[src/rtl/mem_arbiter_ctrl_pkg.sv]
// Shared definitions for the IF/MEM byte-serialising RAM arbiter.
// Provides bus widths, the active levels used for reset and the write enable,
// the 2-bit FSM state encoding, and the grant encoding.
package mem_arbiter_ctrl_pkg;

  localparam int DATA_BUS = 32;  // word width seen by IF and MEM
  localparam int BYTE_BUS = 8;   // RAM data width

  localparam logic WRITE_ENABLE = 1'b1;
  localparam logic RST_ENABLE   = 1'b1;

  localparam logic [1:0] ST_IDLE  = 2'd0;
  localparam logic [1:0] ST_READ  = 2'd1;
  localparam logic [1:0] ST_WRITE = 2'd2;
  localparam logic [1:0] ST_DONE  = 2'd3;

  typedef enum logic {
    GNT_IF  = 1'b0,
    GNT_MEM = 1'b1
  } gnt_e;

endpackage

[src/rtl/mem_arbiter_ctrl_if.sv]
// Bundle of every non-clock signal around mem_arbiter_ctrl: the IF fetch
// port, the MEM data port and the byte-wide RAM port.
//   slave  : the arbiter (takes requests and RAM read data, drives results)
//   master : the environment (pipeline stages plus RAM)
interface mem_arbiter_ctrl_if #(
  parameter int ADDR_WIDTH = 32
);
  import mem_arbiter_ctrl_pkg::*;

  logic                  if_req_i;
  logic [ADDR_WIDTH-1:0] if_addr_i;
  logic [DATA_BUS-1:0]   if_data_o;
  logic                  if_done_o;

  logic                  mem_req_i;
  logic                  mem_we_i;
  logic [ADDR_WIDTH-1:0] mem_addr_i;
  logic [DATA_BUS-1:0]   mem_data_i;
  logic [3:0]            mem_sel_i;
  logic [DATA_BUS-1:0]   mem_data_o;
  logic                  mem_done_o;

  logic [BYTE_BUS-1:0]   ram_din_i;
  logic [BYTE_BUS-1:0]   ram_dout_o;
  logic [ADDR_WIDTH-1:0] ram_addr_o;
  logic                  ram_wr_o;

  modport slave (
    input  if_req_i, if_addr_i,
    input  mem_req_i, mem_we_i, mem_addr_i, mem_data_i, mem_sel_i,
    input  ram_din_i,
    output if_data_o, if_done_o,
    output mem_data_o, mem_done_o,
    output ram_dout_o, ram_addr_o, ram_wr_o
  );

  modport master (
    output if_req_i, if_addr_i,
    output mem_req_i, mem_we_i, mem_addr_i, mem_data_i, mem_sel_i,
    output ram_din_i,
    input  if_data_o, if_done_o,
    input  mem_data_o, mem_done_o,
    input  ram_dout_o, ram_addr_o, ram_wr_o
  );

endinterface

[src/rtl/mem_arbiter_ctrl_sel_scan.sv]
// Combinational byte-enable scanner used by the store sequencer.
//   mask_i : remaining byte-enable mask
//   idx_o  : index of the lowest set bit (0 when the mask is empty)
//   none_o : high when no bit is left
module mem_sel_scan (
  input  logic [3:0] mask_i,
  output logic [1:0] idx_o,
  output logic       none_o
);

  // Walk from the top down so the last hit is the lowest set bit.
  always_comb begin
    idx_o = 2'd0;
    for (int i = 3; i >= 0; i--) begin
      if (mask_i[i]) idx_o = 2'(i);
    end
  end

  assign none_o = (mask_i == 4'b0000);

endmodule

[src/rtl/mem_arbiter_ctrl.sv]
// Arbiter sharing one byte-wide synchronous RAM between instruction fetch and
// the MEM-stage data port. MEM has fixed priority. Loads and fetches read four
// bytes little-endian; stores write only the bytes enabled in the select mask.
// The winner gets a one-cycle done pulse, followed by a one-cycle DONE state in
// which no grant is made, so a request still held high is not served twice.
// Ports: clk, rst (synchronous, active-high), bus (mem_arbiter_ctrl_if.slave).
// All outputs are registered.
module mem_arbiter_ctrl
  import mem_arbiter_ctrl_pkg::*;
#(
  parameter int ADDR_WIDTH = 32
) (
  input logic               clk,
  input logic               rst,
  mem_arbiter_ctrl_if.slave bus
);

  logic [1:0]            state_reg;
  gnt_e                  gnt_reg;
  logic [ADDR_WIDTH-1:0] base_reg;
  logic [DATA_BUS-1:0]   wdata_reg;
  logic [3:0]            mask_reg;
  logic [2:0]            step_reg;
  logic [23:0]           shift_reg;

  logic                  ram_wr_reg;
  logic [ADDR_WIDTH-1:0] ram_addr_reg;
  logic [BYTE_BUS-1:0]   ram_dout_reg;
  logic [DATA_BUS-1:0]   if_data_reg;
  logic [DATA_BUS-1:0]   mem_data_reg;
  logic                  if_done_reg;
  logic                  mem_done_reg;

  // In IDLE the scanner looks at the incoming mask so the first store byte
  // can go out on the granting edge; afterwards it walks the latched mask.
  logic [3:0]            scan_in;
  logic [1:0]            scan_idx;
  logic                  scan_none;
  logic [3:0]            scan_left;
  logic [ADDR_WIDTH-1:0] req_base;

  assign scan_in   = (state_reg == ST_IDLE) ? bus.mem_sel_i : mask_reg;
  assign scan_left = scan_in & ~(4'b0001 << scan_idx);
  assign req_base  = (bus.mem_req_i ? bus.mem_addr_i : bus.if_addr_i)
                     & ~ADDR_WIDTH'(3);

  mem_sel_scan u_sel_scan (
    .mask_i (scan_in),
    .idx_o  (scan_idx),
    .none_o (scan_none)
  );

  always_ff @(posedge clk) begin
    if (rst == RST_ENABLE) begin
      state_reg    <= ST_IDLE;
      gnt_reg      <= GNT_IF;
      base_reg     <= '0;
      wdata_reg    <= '0;
      mask_reg     <= '0;
      step_reg     <= '0;
      shift_reg    <= '0;
      ram_wr_reg   <= 1'b0;
      ram_addr_reg <= '0;
      ram_dout_reg <= '0;
      if_data_reg  <= '0;
      mem_data_reg <= '0;
      if_done_reg  <= 1'b0;
      mem_done_reg <= 1'b0;
    end else begin
      case (state_reg)
        ST_IDLE: begin
          if (bus.mem_req_i || bus.if_req_i) begin
            base_reg  <= req_base;
            gnt_reg   <= bus.mem_req_i ? GNT_MEM : GNT_IF;
            wdata_reg <= bus.mem_data_i;
            if (bus.mem_req_i && (bus.mem_we_i == WRITE_ENABLE)) begin
              state_reg <= ST_WRITE;
              mask_reg  <= scan_left;
              if (!scan_none) begin
                ram_wr_reg   <= 1'b1;
                ram_addr_reg <= req_base | ADDR_WIDTH'(scan_idx);
                ram_dout_reg <= bus.mem_data_i[{scan_idx, 3'b000} +: BYTE_BUS];
              end
            end else begin
              state_reg    <= ST_READ;
              step_reg     <= 3'd1;
              ram_addr_reg <= req_base;
            end
          end
        end

        // step_reg counts edges since the grant. Addresses go out on steps
        // 0..3; RAM data lags the address by two edges, so bytes arrive on
        // steps 2..5 and the last byte is merged straight from ram_din_i.
        ST_READ: begin
          step_reg <= step_reg + 3'd1;
          if (step_reg <= 3'd3) begin
            ram_addr_reg <= base_reg | ADDR_WIDTH'(step_reg[1:0]);
          end else begin
            ram_addr_reg <= '0;
          end
          if (step_reg >= 3'd2 && step_reg <= 3'd4) begin
            shift_reg <= {bus.ram_din_i, shift_reg[23:8]};
          end
          if (step_reg == 3'd5) begin
            state_reg <= ST_DONE;
            if (gnt_reg == GNT_MEM) begin
              mem_data_reg <= {bus.ram_din_i, shift_reg};
              mem_done_reg <= 1'b1;
            end else begin
              if_data_reg  <= {bus.ram_din_i, shift_reg};
              if_done_reg  <= 1'b1;
            end
          end
        end

        ST_WRITE: begin
          if (scan_none) begin
            ram_wr_reg   <= 1'b0;
            ram_addr_reg <= '0;
            ram_dout_reg <= '0;
            mem_done_reg <= 1'b1;
            state_reg    <= ST_DONE;
          end else begin
            ram_wr_reg   <= 1'b1;
            ram_addr_reg <= base_reg | ADDR_WIDTH'(scan_idx);
            ram_dout_reg <= wdata_reg[{scan_idx, 3'b000} +: BYTE_BUS];
            mask_reg     <= scan_left;
          end
        end

        ST_DONE: begin
          if_done_reg  <= 1'b0;
          mem_done_reg <= 1'b0;
          state_reg    <= ST_IDLE;
        end

        default: state_reg <= ST_IDLE;
      endcase
    end
  end

  assign bus.ram_wr_o   = ram_wr_reg;
  assign bus.ram_addr_o = ram_addr_reg;
  assign bus.ram_dout_o = ram_dout_reg;
  assign bus.if_data_o  = if_data_reg;
  assign bus.mem_data_o = mem_data_reg;
  assign bus.if_done_o  = if_done_reg;
  assign bus.mem_done_o = mem_done_reg;

endmodule
[src/flat_wrapper.sv]
// flat-port wrapper written by rule: the top's interface ports become plain ports
module mem_arbiter_ctrl_flat import mem_arbiter_ctrl_pkg::*;
#(
  parameter int ADDR_WIDTH = 32
)
  (clk, rst, bus_if_req_i, bus_if_addr_i, bus_mem_req_i, bus_mem_we_i, bus_mem_addr_i, bus_mem_data_i, bus_mem_sel_i, bus_ram_din_i, bus_if_data_o, bus_if_done_o, bus_mem_data_o, bus_mem_done_o, bus_ram_dout_o, bus_ram_addr_o, bus_ram_wr_o);
  mem_arbiter_ctrl_if #(.ADDR_WIDTH(ADDR_WIDTH)) bus_i ();
  input logic clk;
  input logic rst;
  input wire logic [$bits(bus_i.if_req_i)-1:0] bus_if_req_i;
  input wire logic [$bits(bus_i.if_addr_i)-1:0] bus_if_addr_i;
  input wire logic [$bits(bus_i.mem_req_i)-1:0] bus_mem_req_i;
  input wire logic [$bits(bus_i.mem_we_i)-1:0] bus_mem_we_i;
  input wire logic [$bits(bus_i.mem_addr_i)-1:0] bus_mem_addr_i;
  input wire logic [$bits(bus_i.mem_data_i)-1:0] bus_mem_data_i;
  input wire logic [$bits(bus_i.mem_sel_i)-1:0] bus_mem_sel_i;
  input wire logic [$bits(bus_i.ram_din_i)-1:0] bus_ram_din_i;
  output wire logic [$bits(bus_i.if_data_o)-1:0] bus_if_data_o;
  output wire logic [$bits(bus_i.if_done_o)-1:0] bus_if_done_o;
  output wire logic [$bits(bus_i.mem_data_o)-1:0] bus_mem_data_o;
  output wire logic [$bits(bus_i.mem_done_o)-1:0] bus_mem_done_o;
  output wire logic [$bits(bus_i.ram_dout_o)-1:0] bus_ram_dout_o;
  output wire logic [$bits(bus_i.ram_addr_o)-1:0] bus_ram_addr_o;
  output wire logic [$bits(bus_i.ram_wr_o)-1:0] bus_ram_wr_o;
  assign bus_i.if_req_i = bus_if_req_i;
  assign bus_i.if_addr_i = bus_if_addr_i;
  assign bus_i.mem_req_i = bus_mem_req_i;
  assign bus_i.mem_we_i = bus_mem_we_i;
  assign bus_i.mem_addr_i = bus_mem_addr_i;
  assign bus_i.mem_data_i = bus_mem_data_i;
  assign bus_i.mem_sel_i = bus_mem_sel_i;
  assign bus_i.ram_din_i = bus_ram_din_i;
  assign bus_if_data_o = bus_i.if_data_o;
  assign bus_if_done_o = bus_i.if_done_o;
  assign bus_mem_data_o = bus_i.mem_data_o;
  assign bus_mem_done_o = bus_i.mem_done_o;
  assign bus_ram_dout_o = bus_i.ram_dout_o;
  assign bus_ram_addr_o = bus_i.ram_addr_o;
  assign bus_ram_wr_o = bus_i.ram_wr_o;
  mem_arbiter_ctrl #(.ADDR_WIDTH(ADDR_WIDTH)) u_core (.clk(clk), .rst(rst), .bus(bus_i));
endmodule
[config.mk]
export PLATFORM = ihp-sg13g2
export DESIGN_NAME = mem_arbiter_ctrl_flat
export DESIGN_NICKNAME = d
export VERILOG_FILES = /design/src/rtl/mem_arbiter_ctrl_pkg.sv /design/src/rtl/mem_arbiter_ctrl_if.sv /design/src/rtl/mem_arbiter_ctrl_sel_scan.sv /design/src/rtl/mem_arbiter_ctrl.sv /design/src/flat_wrapper.sv
export SDC_FILE = /design/constraint.sdc
export NUM_CORES = 1
export LEC_CHECK = 0
export BUFFER_PORTS_ARGS = -buffer_cell sg13g2_buf_2
export CORE_MARGIN = 25
export CORE_UTILIZATION = 61
export CTS_BUF_LIST = sg13g2_buf_8
export CTS_CLUSTER_DIAMETER = 40
export CTS_CLUSTER_SIZE = 4
export DETAILED_ROUTE_END_ITERATION = 8
export PLACE_DENSITY = 0.89
export REMOVE_ABC_BUFFERS = 1
export SLEW_MARGIN = 0
export SYNTH_ARGS = -nofsm -noshare
export SYNTH_HDL_FRONTEND = slang
export SYNTH_SLANG_ARGS = --single-unit
[constraint.sdc]
create_clock -name clk -period 1.9 [get_ports clk]
set_input_delay 0.285 -clock clk [delete_from_list [all_inputs] [get_ports clk]]
set_output_delay 0.285 -clock clk [all_outputs]
set_load 0.02 [all_outputs]
==> metrics.md, run 1 <==
| Metric | Value |
|---|---|
| Status | completed |
| Switching power | around 2000 uW |
| Die area | approximately 49000 um^2 |
| Die Y | around 220 um |
| Slowest CP cell | nand2_1 |
| Total clock sinks | approximately 200 |
| Synth Warn # | 1 |
| # setup viols final | 0 |
| Hold buffers post-CTS | 0 |
| Final Cycle Share | 82.1% |
| Static leakage | 0.546 uW |
| Final HPWL DP | 31700 um |
| Core area | just under 30000 um^2 |
| Top Ports | 220 |
| DIE WIDTH | about 220 um |
| Synth top area share | 54.5% |
| IO Port Bufs | 215 |
| H-tree levels | 3 |
| Num CTS Buffers | 61 |
| N_taps | 0 |
| # rows | 45 |
| Clock Latency Late Sink | 0.29 ns |
| Crit path DAT | between 1.5 and 2 ns |
| Via/cell ratio | between 5 and 6 |
| Cells after synthesis | 1049 |
| Cell area after placement | roughly 21000 um^2 |
| Initial Util | 62.1% |
| Max-capacitance violation count | 0 |
| CP endpoint kind | register |
| Clk pwr share | around a third |
| Total Power | approximately 11000 uW |
| Post-route cell area | about 23000 um^2 |
| Tmin final | about 1.6 ns |
| Yosys reg bits | slightly above 200 |
| Filler cell count | 1200 |
| Logic pwr share | 9.7% |
| Max-fanout violation count | 0 |
| Cells along the critical path | or2_1 -> o21ai_1 -> nand2_1 -> buf_1 -> mux2_1 -> a22oi_1 -> nand4_1 |
| Ant diodes | 0 |
| Power Dens Cells | just under 500 nW/um^2 |
| Yosys top cell by area | dfrbpq_1 |
| Cell Int Power | around 9000 uW |
| DRC viols | 0 |
| Max IR drop VDD | slightly below 6000 uV |
| Pre-CTS setup slack | 0.352 ns |
| Layout cell share with drive strength beyond 1 | between 20% and 30% |
| Worst EP required | around 2 ns |
| Worst path max stage delay | roughly 0.30 ns |
| Sequential fraction of design power | about 56% |
| Synth Flop Type | dfrbpq_1 |
| Root Driver | buf_8 |
| CP bufs+invs | 1 |
| Final WS setup | between 0.3 and 0.4 ns |
| Final WL | between 40000 and 50000 um |
| WL/cell | roughly 26 um |
| Hold WC Path Type | primary input to register |
| Initial antenna violation count | 0 |
| Slew Limit Fails | 0 |
| Vias in the first global route | 9017 |
| DR pass1 iterations | 5 |
| Area Overhead vs Synth | 26.3% |
| GRT Total Usage | a little over a tenth |
| Fin Clk Skew | 0.00862 ns |
| Nets@finish | between 1500 and 2000 |
| Gr ovfl total | 0 |
| Crit path max-delay family | simple AND/OR/NAND/NOR gates |
| First-pass GRT wire length | roughly 62000 um |
| Placed Cells | 1489 |
| Largest net degree at the start of global routing | 9 |
| Routed Antenna Nets | 0 |
| Worst-case clock buffer depth | 3 |
| Slew headroom | around 83% |
| CTS clock-pin slew for the worst setup and hold paths | about 0.02 ns |
| Vias | slightly below 9000 |
| Worst Path Max Fanout | 8 |
| RSZ-0062 raised after global routing | no |
| Syn avg cell area | ~17 um^2 |
| Unique masters post-synth | 35 |
| Hold Fails Final Rpt | 0 |
| Fin Setup TNS | 0 ns |
| Switching share of total power | between 15 and 20% |
| Post-CTS Setup Bufs | 0 |
| Worst Tran Pin Value | around 0.42 ns |
| Setup Crit Path Kind | register to register |
| Routability cong. | between 0.5 and 0.6 |
| Max frequency | 641 MHz |
| Top cells by area, synth | dfrbpq_1 55%, nand2_1 10%, a21oi_1 6.5% |
| Post-CTS sizing | 0 |
| Register area share after synthesis | 54.5% |
| TritonCTS clock tree | built |
| Layout Cells excl Fill | ~1600 |
| CP startpoint kind | register |
| Initial drt markers | between 500 and 600 |
| Mapped Area | about 18000 um^2 |
-- final cells by class --
class                   instances  area (um^2)  share of cell area, %
clock buffers                  65         1530                   6.69
flip-flops and latches        202         9900                   43.2
tie cells                     202         1470                   6.40
repair buffers                336         2880                   12.6
clock inverters                 4         25.4                  0.111
multi-input cells             744         7090                   31.0
inverters                       5         27.2                  0.119
-- cells by family after synthesis --
group,Yosys count,share of synthesized area [%]
and+or+nand+nor,495,22.9
DFF,202,54.5
AOI/OAI and AO/OA,200,11.3
buffers and inverters,102,6.31
muxes,48,4.80
xor gates and xnor gates,1,0.0800
other,1,0.0400
-- cell usage in the layout, fill, tap and decap left out, types with 6 or more instances in the layout --
| cell type | count |
|---|---|
| nand2_1 | 257 |
| buf_2 | 216 |
| dfrbpq_1 | 202 |
| tiehi | 202 |
| a21oi_1 | 130 |
| buf_1 | 117 |
| nor2_1 | 103 |
| buf_8 | 68 |
| mux2_1 | 48 |
| nor3_1 | 37 |
| nor3_2 | 32 |
| a221oi_1 | 32 |
| a22oi_1 | 26 |
| or2_1 | 21 |
| nand4_1 | 9 |
| nor2b_1 | 8 |
| o21ai_1 | 8 |
| inv_1 | 7 |
| nor2_2 | 6 |
| nand2b_1 | 6 |
-- power groups by stage --
stage	clock network [uW]	registers [uW]	logic, uW
6_report	3800	6180	1070
5_1_grt	4000	6190	1170
4_1_cts	3820	6170	1050
3_5_place_dp	0	6220	1040
3_3_place_gp	0	6210	1010
2_1_floorplan	0	6260	530
-- per-layer routing --
layer | GRT usage [%] | wire length (um)
Metal2 | 28.2 | 22100
Metal4 | 0.152 | 1500
Metal3 | 15.8 | 16700
Metal5 | 0 | 0
-- through the flow --
stage          util, %  hold WS [ns]
2_1_floorplan        -         0.271
3_3_place_gp      73.1         0.286
3_5_place_dp      73.1         0.291
4_1_cts           78.4         0.164
5_1_grt           78.4         0.157
6_report          78.4         0.182
-- synthesized netlist by cell type, types with 3 or more instances --
| cell | n |
|---|---|
| nor2b_1 | 8 |
| a21oi_1 | 130 |
| mux2_1 | 48 |
| a221oi_1 | 32 |
| nand3_1 | 4 |
| nand2b_1 | 6 |
| buf_2 | 29 |
| a22oi_1 | 26 |
| o21ai_1 | 8 |
| buf_16 | 3 |
| buf_4 | 15 |
| inv_1 | 5 |
| or2_1 | 21 |
| nor2_2 | 6 |
| nor3_1 | 37 |
| dfrbpq_1 | 202 |
| nand4_1 | 9 |
| buf_1 | 41 |
| nor3_2 | 32 |
| buf_8 | 8 |
| nand2_1 | 257 |
| nor2_1 | 103 |
-- path summary, 6_finish.rpt --
check / start / to / slack, ns / depth (start not counted)
worst min-delay path: bus_mem_data_i[11] / u_core.wdata_reg[11] / 0.18 / 3
worst min register to register: u_core.bus.if_data_o[3] / u_core.bus.if_data_o[3] / 0.29 / 2
worst max register to register: u_core.state_reg[0] / u_core.bus.ram_dout_o[5] / 0.34 / 7
worst max-delay path: u_core.state_reg[0] / u_core.bus.ram_dout_o[5] / 0.34 / 7
-- worst reg2reg max path: cells and delay by family, from the launching register on --
family                 cells  stage delay [ns]
AOI/OAI and AO/OA          2             0.20
buffers and inverters      1             0.20
DFF                        1             0.23
muxes                      1             0.14
and+or+nand+nor            3             0.66
Power figures use the tool's default switching activity.
==> run 2, diff against run 1 <==
--- a/config.mk
+++ b/config.mk
@@ -7,12 +7,12 @@
 export LEC_CHECK = 0
 export BUFFER_PORTS_ARGS = -buffer_cell sg13g2_buf_2
 export CORE_MARGIN = 25
-export CORE_UTILIZATION = 61
+export CORE_UTILIZATION = 51
 export CTS_BUF_LIST = sg13g2_buf_8
 export CTS_CLUSTER_DIAMETER = 40
 export CTS_CLUSTER_SIZE = 4
 export DETAILED_ROUTE_END_ITERATION = 8
-export PLACE_DENSITY = 0.89
+export PLACE_DENSITY = 0.79
 export REMOVE_ABC_BUFFERS = 1
 export SLEW_MARGIN = 0
 export SYNTH_ARGS = -nofsm -noshare
==> constraint.sdc (replaced) <==
create_clock -name clk -period 1.42 [get_ports clk]
set_input_delay 0.213 -clock clk [delete_from_list [all_inputs] [get_ports clk]]
set_output_delay 0.213 -clock clk [all_outputs]
set_load 0.02 [all_outputs]
==> run 2 against run 1 <==
Effect of this change:
- register-to-register slack got worse by 0.28 ns
- cell area increased by 3.4%
- sequential power increased by 34%
- total power increased by 36%
- highest routed layer is now Metal5
==> metrics.md, run 2 (synthesis gave the netlist of run 1 again) <==
| Metric | Value |
|---|---|
| Status | completed |
| Final Cycle Share | a little over nine tenths |
| Top Ports | 220 |
| Final HPWL DP | 32700 um |
| Cells along the critical path | buf_2 -> buf_2 -> nor2_2 -> mux2_2 -> buf_1 -> a22oi_1 -> or2_1 -> nand4_1 |
| Vias in the first global route | between 9000 and 10000 |
| Initial Util | 52.1% |
| Most frequent cells in the layout | 257 x nand2_1, 248 x buf_2, 202 x tiehi |
| Crit path to | u_core.bus.ram_dout_o[4] |
| Worst EP required | roughly 1.6 ns |
| DIE WIDTH | 239 um |
| Worst path depth | 8 |
| Worst-case clock buffer depth | 3 |
| WL/cell | roughly 26 um |
| Area Overhead vs Synth | 30.7% |
| Routed Antenna Nets | 0 |
| Worst Path Max Fanout | 5 |
| Max frequency | approximately 740 MHz |
| TritonCTS clock tree | built |
| # rows | 49 |
| Fin Clk Skew | roughly 0.011 ns |
| Total clock sinks | roughly 200 |
| IO Port Bufs | 215 |
| Worst Tran Pin Value | 0.222 ns |
| Max IR drop VDD | about 15000 uV |
| Routability cong. | between 0.5 and 0.6 |
| Initial drt markers | 540 |
| Layout cell share with drive strength beyond 1 | 24.9% |
| Pre-CTS setup slack | -0.0410 ns |
| Layout Cells excl Fill | 1611 |
| H-tree levels | 3 |
| Vias | around 8900 |
| Hold WC Path Type | primary input to register |
| Max-capacitance violation count | 0 |
| Power Dens Cells | approximately 630 nW/um^2 |
| GRT Total Usage | approximately a tenth |
| Fin Setup TNS | 0 ns |
| Ant diodes | 0 |
| Core area | 34900 um^2 |
| Final WL | 42000 um |
| DRC viols | 0 |
| Nets@finish | 1711 |
| First-pass GRT wire length | about 64000 um |
| Clock Latency Late Sink | 0.29 ns |
| Critical path origin | u_core.state_reg[0] |
| Cell area after placement | 21900 um^2 |
| Initial antenna violation count | 0 |
| Post-route cell area | 23700 um^2 |
| Filler cell count | around 1700 |
| Placed Cells | roughly 1500 |
| Crit path DAT | 1.49 ns |
| Static leakage | approximately 0.84 uW |
| RR Startpoint | u_core.state_reg[0] |
| Slowest CP cell | mux2_2 |
| Worst path max stage delay | ~0.25 ns |
| Hold Fails Final Rpt | 0 |
| Gr ovfl total | 0 |
| FF-to-FF setup slack | 0.06 ns |
| DR pass1 iterations | 4 |
| CP endpoint kind | register |
| Max-fanout violation count | 0 |
| CTS clock-pin slew for the worst setup and hold paths | 0.03 ns |
| Most used cell, CP | buf_2 |
| Final WS setup | around 0.063 ns |
| N_taps | 0 |
| Hold Path Stages | 3 |
| Util after Layout | 68.0% |
| Largest net degree at the start of global routing | 9 |
| # setup viols final | 0 |
| Slew Limit Fails | 0 |
| Reg2Reg Capture Point | u_core.bus.ram_dout_o[4] |
| Die Y | around 240 um |
| Root Driver | buf_8 |
| Most common cell after layout, fill and taps aside | nand2_1 |
| R2R depth | 8 |
| Tmin final | roughly 1.4 ns |
| CP bufs+invs | 3 |
| CP startpoint kind | register |
| Slew headroom | roughly 91% |
| Die area | between 50000 and 60000 um^2 |
| Crit path max-delay family | simple AND/OR/NAND/NOR gates |
| Setup Crit Path Kind | register to register |
| Num CTS Buffers | 63 |
| Via/cell ratio | around 5.5 |
-- run 2: changes by cell type in the layout (fill, tap and decap cells not counted), sizes merged --
cell  previous run  this run
inv              9        18
buf            401       445
-- run 2: final cells by class --
type	instances	area, um^2	area share, %
clock inverter	13	72.6	0.306
timing repair buffer	380	3590	15.1
sequential	202	9900	41.8
tie	202	1470	6.18
multi-input combinational	744	7120	30.0
inverter	5	27.2	0.115
clock buffer	65	1530	6.47
-- run 2: routing by layer --
metal	share of wire, %	wire, um	track usage (%)	up-vias
Metal1	-	-	-	4643
Metal2	55	22900	24.5	4082
Metal3	42	17600	14.1	198
Metal4	3.4	1420	0.158	2
Metal5	0.017	7	0	-
-- run 2: report_power, final --
part	internal, uW	total [uW]	switching (uW)
registers	8140	8270	129
clock network	3370	5170	1800
logic	682	1580	897
total	12200	15000	2830
-- run 2: worst min path at each step --
stage                                   from                  endpoint  slack [ns]
finish                     bus_mem_data_i[5]       u_core.wdata_reg[5]        0.10
global route              bus_mem_data_i[15]      u_core.wdata_reg[15]        0.07
CTS                       bus_mem_data_i[15]      u_core.wdata_reg[15]        0.09
detailed placement   u_core.bus.if_data_o[7]   u_core.bus.if_data_o[7]        0.29
global placement    u_core.bus.if_data_o[16]  u_core.bus.if_data_o[16]        0.28
floorplan                                rst   u_core.bus.if_data_o[0]        0.27
-- run 2: what timing repair did --
item | in CTS | in global routing
pin swaps | 3 | 8
endpoints found under the setup margin | 31 | 97
hold buffers | 0 | 0
gates resized for setup | 1 | 15
setup buffers | 6 | 13
-- run 2: per-stage QoR --
stage | total power, uW | hold slack [ns]
after global placement | 9790 | 0.283
after CTS | 15000 | 0.0878
final | 15000 | 0.105
after floorplan | 9080 | 0.266
after detailed placement | 9840 | 0.290
after global routing | 15500 | 0.0749
-- run 2: worst register-to-register path, stage by stage (launching register included) --
cell and delay (ns):
dfrbpq_2 0.21, buf_2 0.10, buf_2 0.10, nor2_2 0.12, mux2_2 0.25, buf_1 0.10, a22oi_1 0.08, or2_1 0.09
nand4_1 0.14
==> run 3, diff against run 2 <==
--- a/config.mk
+++ b/config.mk
@@ -12,7 +12,7 @@
 export CTS_CLUSTER_DIAMETER = 40
 export CTS_CLUSTER_SIZE = 4
 export DETAILED_ROUTE_END_ITERATION = 8
-export PLACE_DENSITY = 0.79
+export PLACE_DENSITY = 0.89
 export REMOVE_ABC_BUFFERS = 1
 export SLEW_MARGIN = 0
 export SYNTH_ARGS = -nofsm -noshare
==> run 3 against run 2 <==
Effect of this change:
- worst setup slack better by 0.028 ns
- combinational power is 3% lower
- flip-flop and latch count stayed put
- cell area is 0.34% lower
- non-clock buffer count is 7 lower
- critical path type unchanged
- largest cell class unchanged
- highest routed layer unchanged
- final cell count is 0.56% lower
==> metrics.md, run 3 (synthesis gave the netlist of run 1 again) <==
| Metric | Value |
|---|---|
| Crit path to | u_core.bus.ram_addr_o[26] |
| # rows | 49 |
| Crit path max-delay family | simple AND/OR/NAND/NOR gates |
| Max-capacitance violation count | 0 |
| Metal3 wire len | about 17000 um |
| Metal2 Wirelength | 23200 um |
| Critical path origin | u_core.state_reg[1] |
| Initial antenna violation count | 0 |
| Most common cell after layout, fill and taps aside | nand2_1 |
| DR WL Metal4 | roughly 2400 um |
| Die Y | about 240 um |
| Worst Tran Pin Value | 0.238 ns |
| Vias in the first global route | 9105 |
| Tmin final | 1.33 ns |
| CTS clock-pin slew for the worst setup and hold paths | approximately 0.020 ns |
| Gr ovfl total | 0 |
| DRC viols | 0 |
| Placed Cells | about 1500 |
| Core area | between 30000 and 40000 um^2 |
| Initial Util | 52.1% |
| Final WS setup | just over 0.09 ns |
| Power Dens Cells | around 630 nW/um^2 |
| Hold WC Path Type | primary input to register |
| Final WL | 42500 um |
| Final HPWL DP | 33800 um |
| Status | completed |
| Cells along the critical path | or2_2 -> buf_1 -> nor2_1 -> nor2_2 -> nor2b_2 -> buf_4 -> nor2_1 -> nor3_2 |
| Area Overhead vs Synth | 30.2% |
| Final Cycle Share | a little over nine tenths |
| Static leakage | between 0.8 and 0.9 uW |
| N_taps | 0 |
| First-pass GRT wire length | roughly 65000 um |
| Slowest CP cell | nor2b_2 |
| R2R depth | 8 |
| Hold buffers post-CTS | 0 |
| Worst-case clock buffer depth | 3 |
| Via/cell ratio | roughly 5.7 |
| Worst path max stage delay | around 0.26 ns |
| RR Startpoint | u_core.state_reg[1] |
| Pre-CTS setup slack | -0.0989 ns |
| Reg2Reg Capture Point | u_core.bus.ram_addr_o[26] |
| Max-fanout violation count | 0 |
| TritonCTS clock tree | built |
| Total clock sinks | ~200 |
| CP endpoint kind | register |
| Root Driver | buf_8 |
| CP bufs+invs | 2 |
| Vias | just over 9000 |
| Max IR drop VDD | 8380 uV |
| DR pass1 iterations | 5 |
| WL/cell | 26.5 um |
| Largest net degree at the start of global routing | 9 |
| Worst path depth | 8 |
| Layout Cells excl Fill | 1602 |
| Layout cell share with drive strength beyond 1 | between 20 and 25% |
| Ant diodes | 0 |
| Setup Crit Path Kind | register to register |
| Initial drt markers | approximately 800 |
| DIE WIDTH | between 200 and 250 um |
| Hold Fails Final Rpt | 0 |
| H-tree levels | 3 |
| Worst EP required | ~1.6 ns |
| Nets@finish | approximately 1700 |
| Slew headroom | 90.5% |
| Routed Antenna Nets | 0 |
| Hold Slack | between 0.1 and 0.15 ns |
| Filler cell count | around 1600 |
| Die area | around 57000 um^2 |
| CP startpoint kind | register |
| Num CTS Buffers | 64 |
| FF-to-FF setup slack | 0.09 ns |
| # setup viols final | 0 |
| Total Power | about 15000 uW |
| Top Ports | 220 |
| Max frequency | approximately 750 MHz |
| Most used cell, CP | nor2_1 |
| Most frequent cells in the layout | 256 x nand2_1, 243 x buf_2, 202 x tiehi |
| Fin Clk Skew | ~0.011 ns |
| IO Port Bufs | ~220 |
| GRT Total Usage | a little under a tenth |
| Routability cong. | approximately 0.56 |
| Slew Limit Fails | 0 |
| Worst Path Max Fanout | 8 |
| Util after Layout | approximately 68% |
| Clock Latency Late Sink | slightly below 0.3 ns |
| Crit path DAT | ~1.5 ns |
-- run 3: layout make-up --
type | instances | area [um^2] | share of cell area [%]
tie | 202 | 1470 | 6.21
timing repair buffer | 373 | 3510 | 14.9
sequential | 202 | 9900 | 41.9
clock buffer | 65 | 1530 | 6.49
multi-input combinational | 744 | 7110 | 30.1
inverter | 5 | 27.2 | 0.115
clock inverter | 11 | 72.6 | 0.307
-- run 3: how the worst min path moves through the flow --
stage	start	end	slack [ns]	depth (start not counted)
finish	bus_mem_data_i[8]	u_core.wdata_reg[8]	0.11	3
global route	bus_mem_data_i[22]	u_core.wdata_reg[22]	0.08	3
CTS	bus_mem_data_i[8]	u_core.wdata_reg[8]	0.08	3
detailed placement	u_core.bus.mem_data_o[2]	u_core.bus.mem_data_o[2]	0.29	2
global placement	u_core.bus.mem_data_o[22]	u_core.bus.mem_data_o[22]	0.28	2
floorplan	rst	u_core.bus.if_data_o[0]	0.27	1
-- run 3: where the power goes --
part | switching (uW) | internal, uW
Sequential | 125 | 8140
Clock | 1780 | 3370
Combinational | 894 | 638
Total | 2800 | 12200
-- run 3: per-layer routing --
metal	vias to the layer above	part of all wire [%]	GRT usage (%)
Metal1	4623	-	-
Metal2	4118	55	25.5
Metal3	338	40	13.6
Metal4	2	5.7	0.647
Metal5	-	0.028	0
-- run 3: worst register-to-register path, stage by stage, from the launching register on --
cell and delay, ns:
dfrbpq_1 0.22, or2_2 0.15, buf_1 0.09, nor2_1 0.05, nor2_2 0.07, nor2b_2 0.26
buf_4 0.20, nor2_1 0.06, nor3_2 0.08
-- run 3: timing repair --
item / CTS / global route
pin swaps: 2 / 2
setup buffers: 5 / 9
resized for setup: 6 / 10
endpoints found under the setup margin: 58 / 108
gates cloned: 0 / 0
endpoints found under the hold margin: 0 / 0
-- run 3: stage by stage --
stage / instance area (um^2) / setup TNS [ns]
6_report: 23600 / 0
5_1_grt: 23600 / -0.0163
4_1_cts: 23500 / -0.00197
3_5_place_dp: 21800 / -0.925
3_3_place_gp: 21800 / 0
2_1_floorplan: 18500 / -21.74
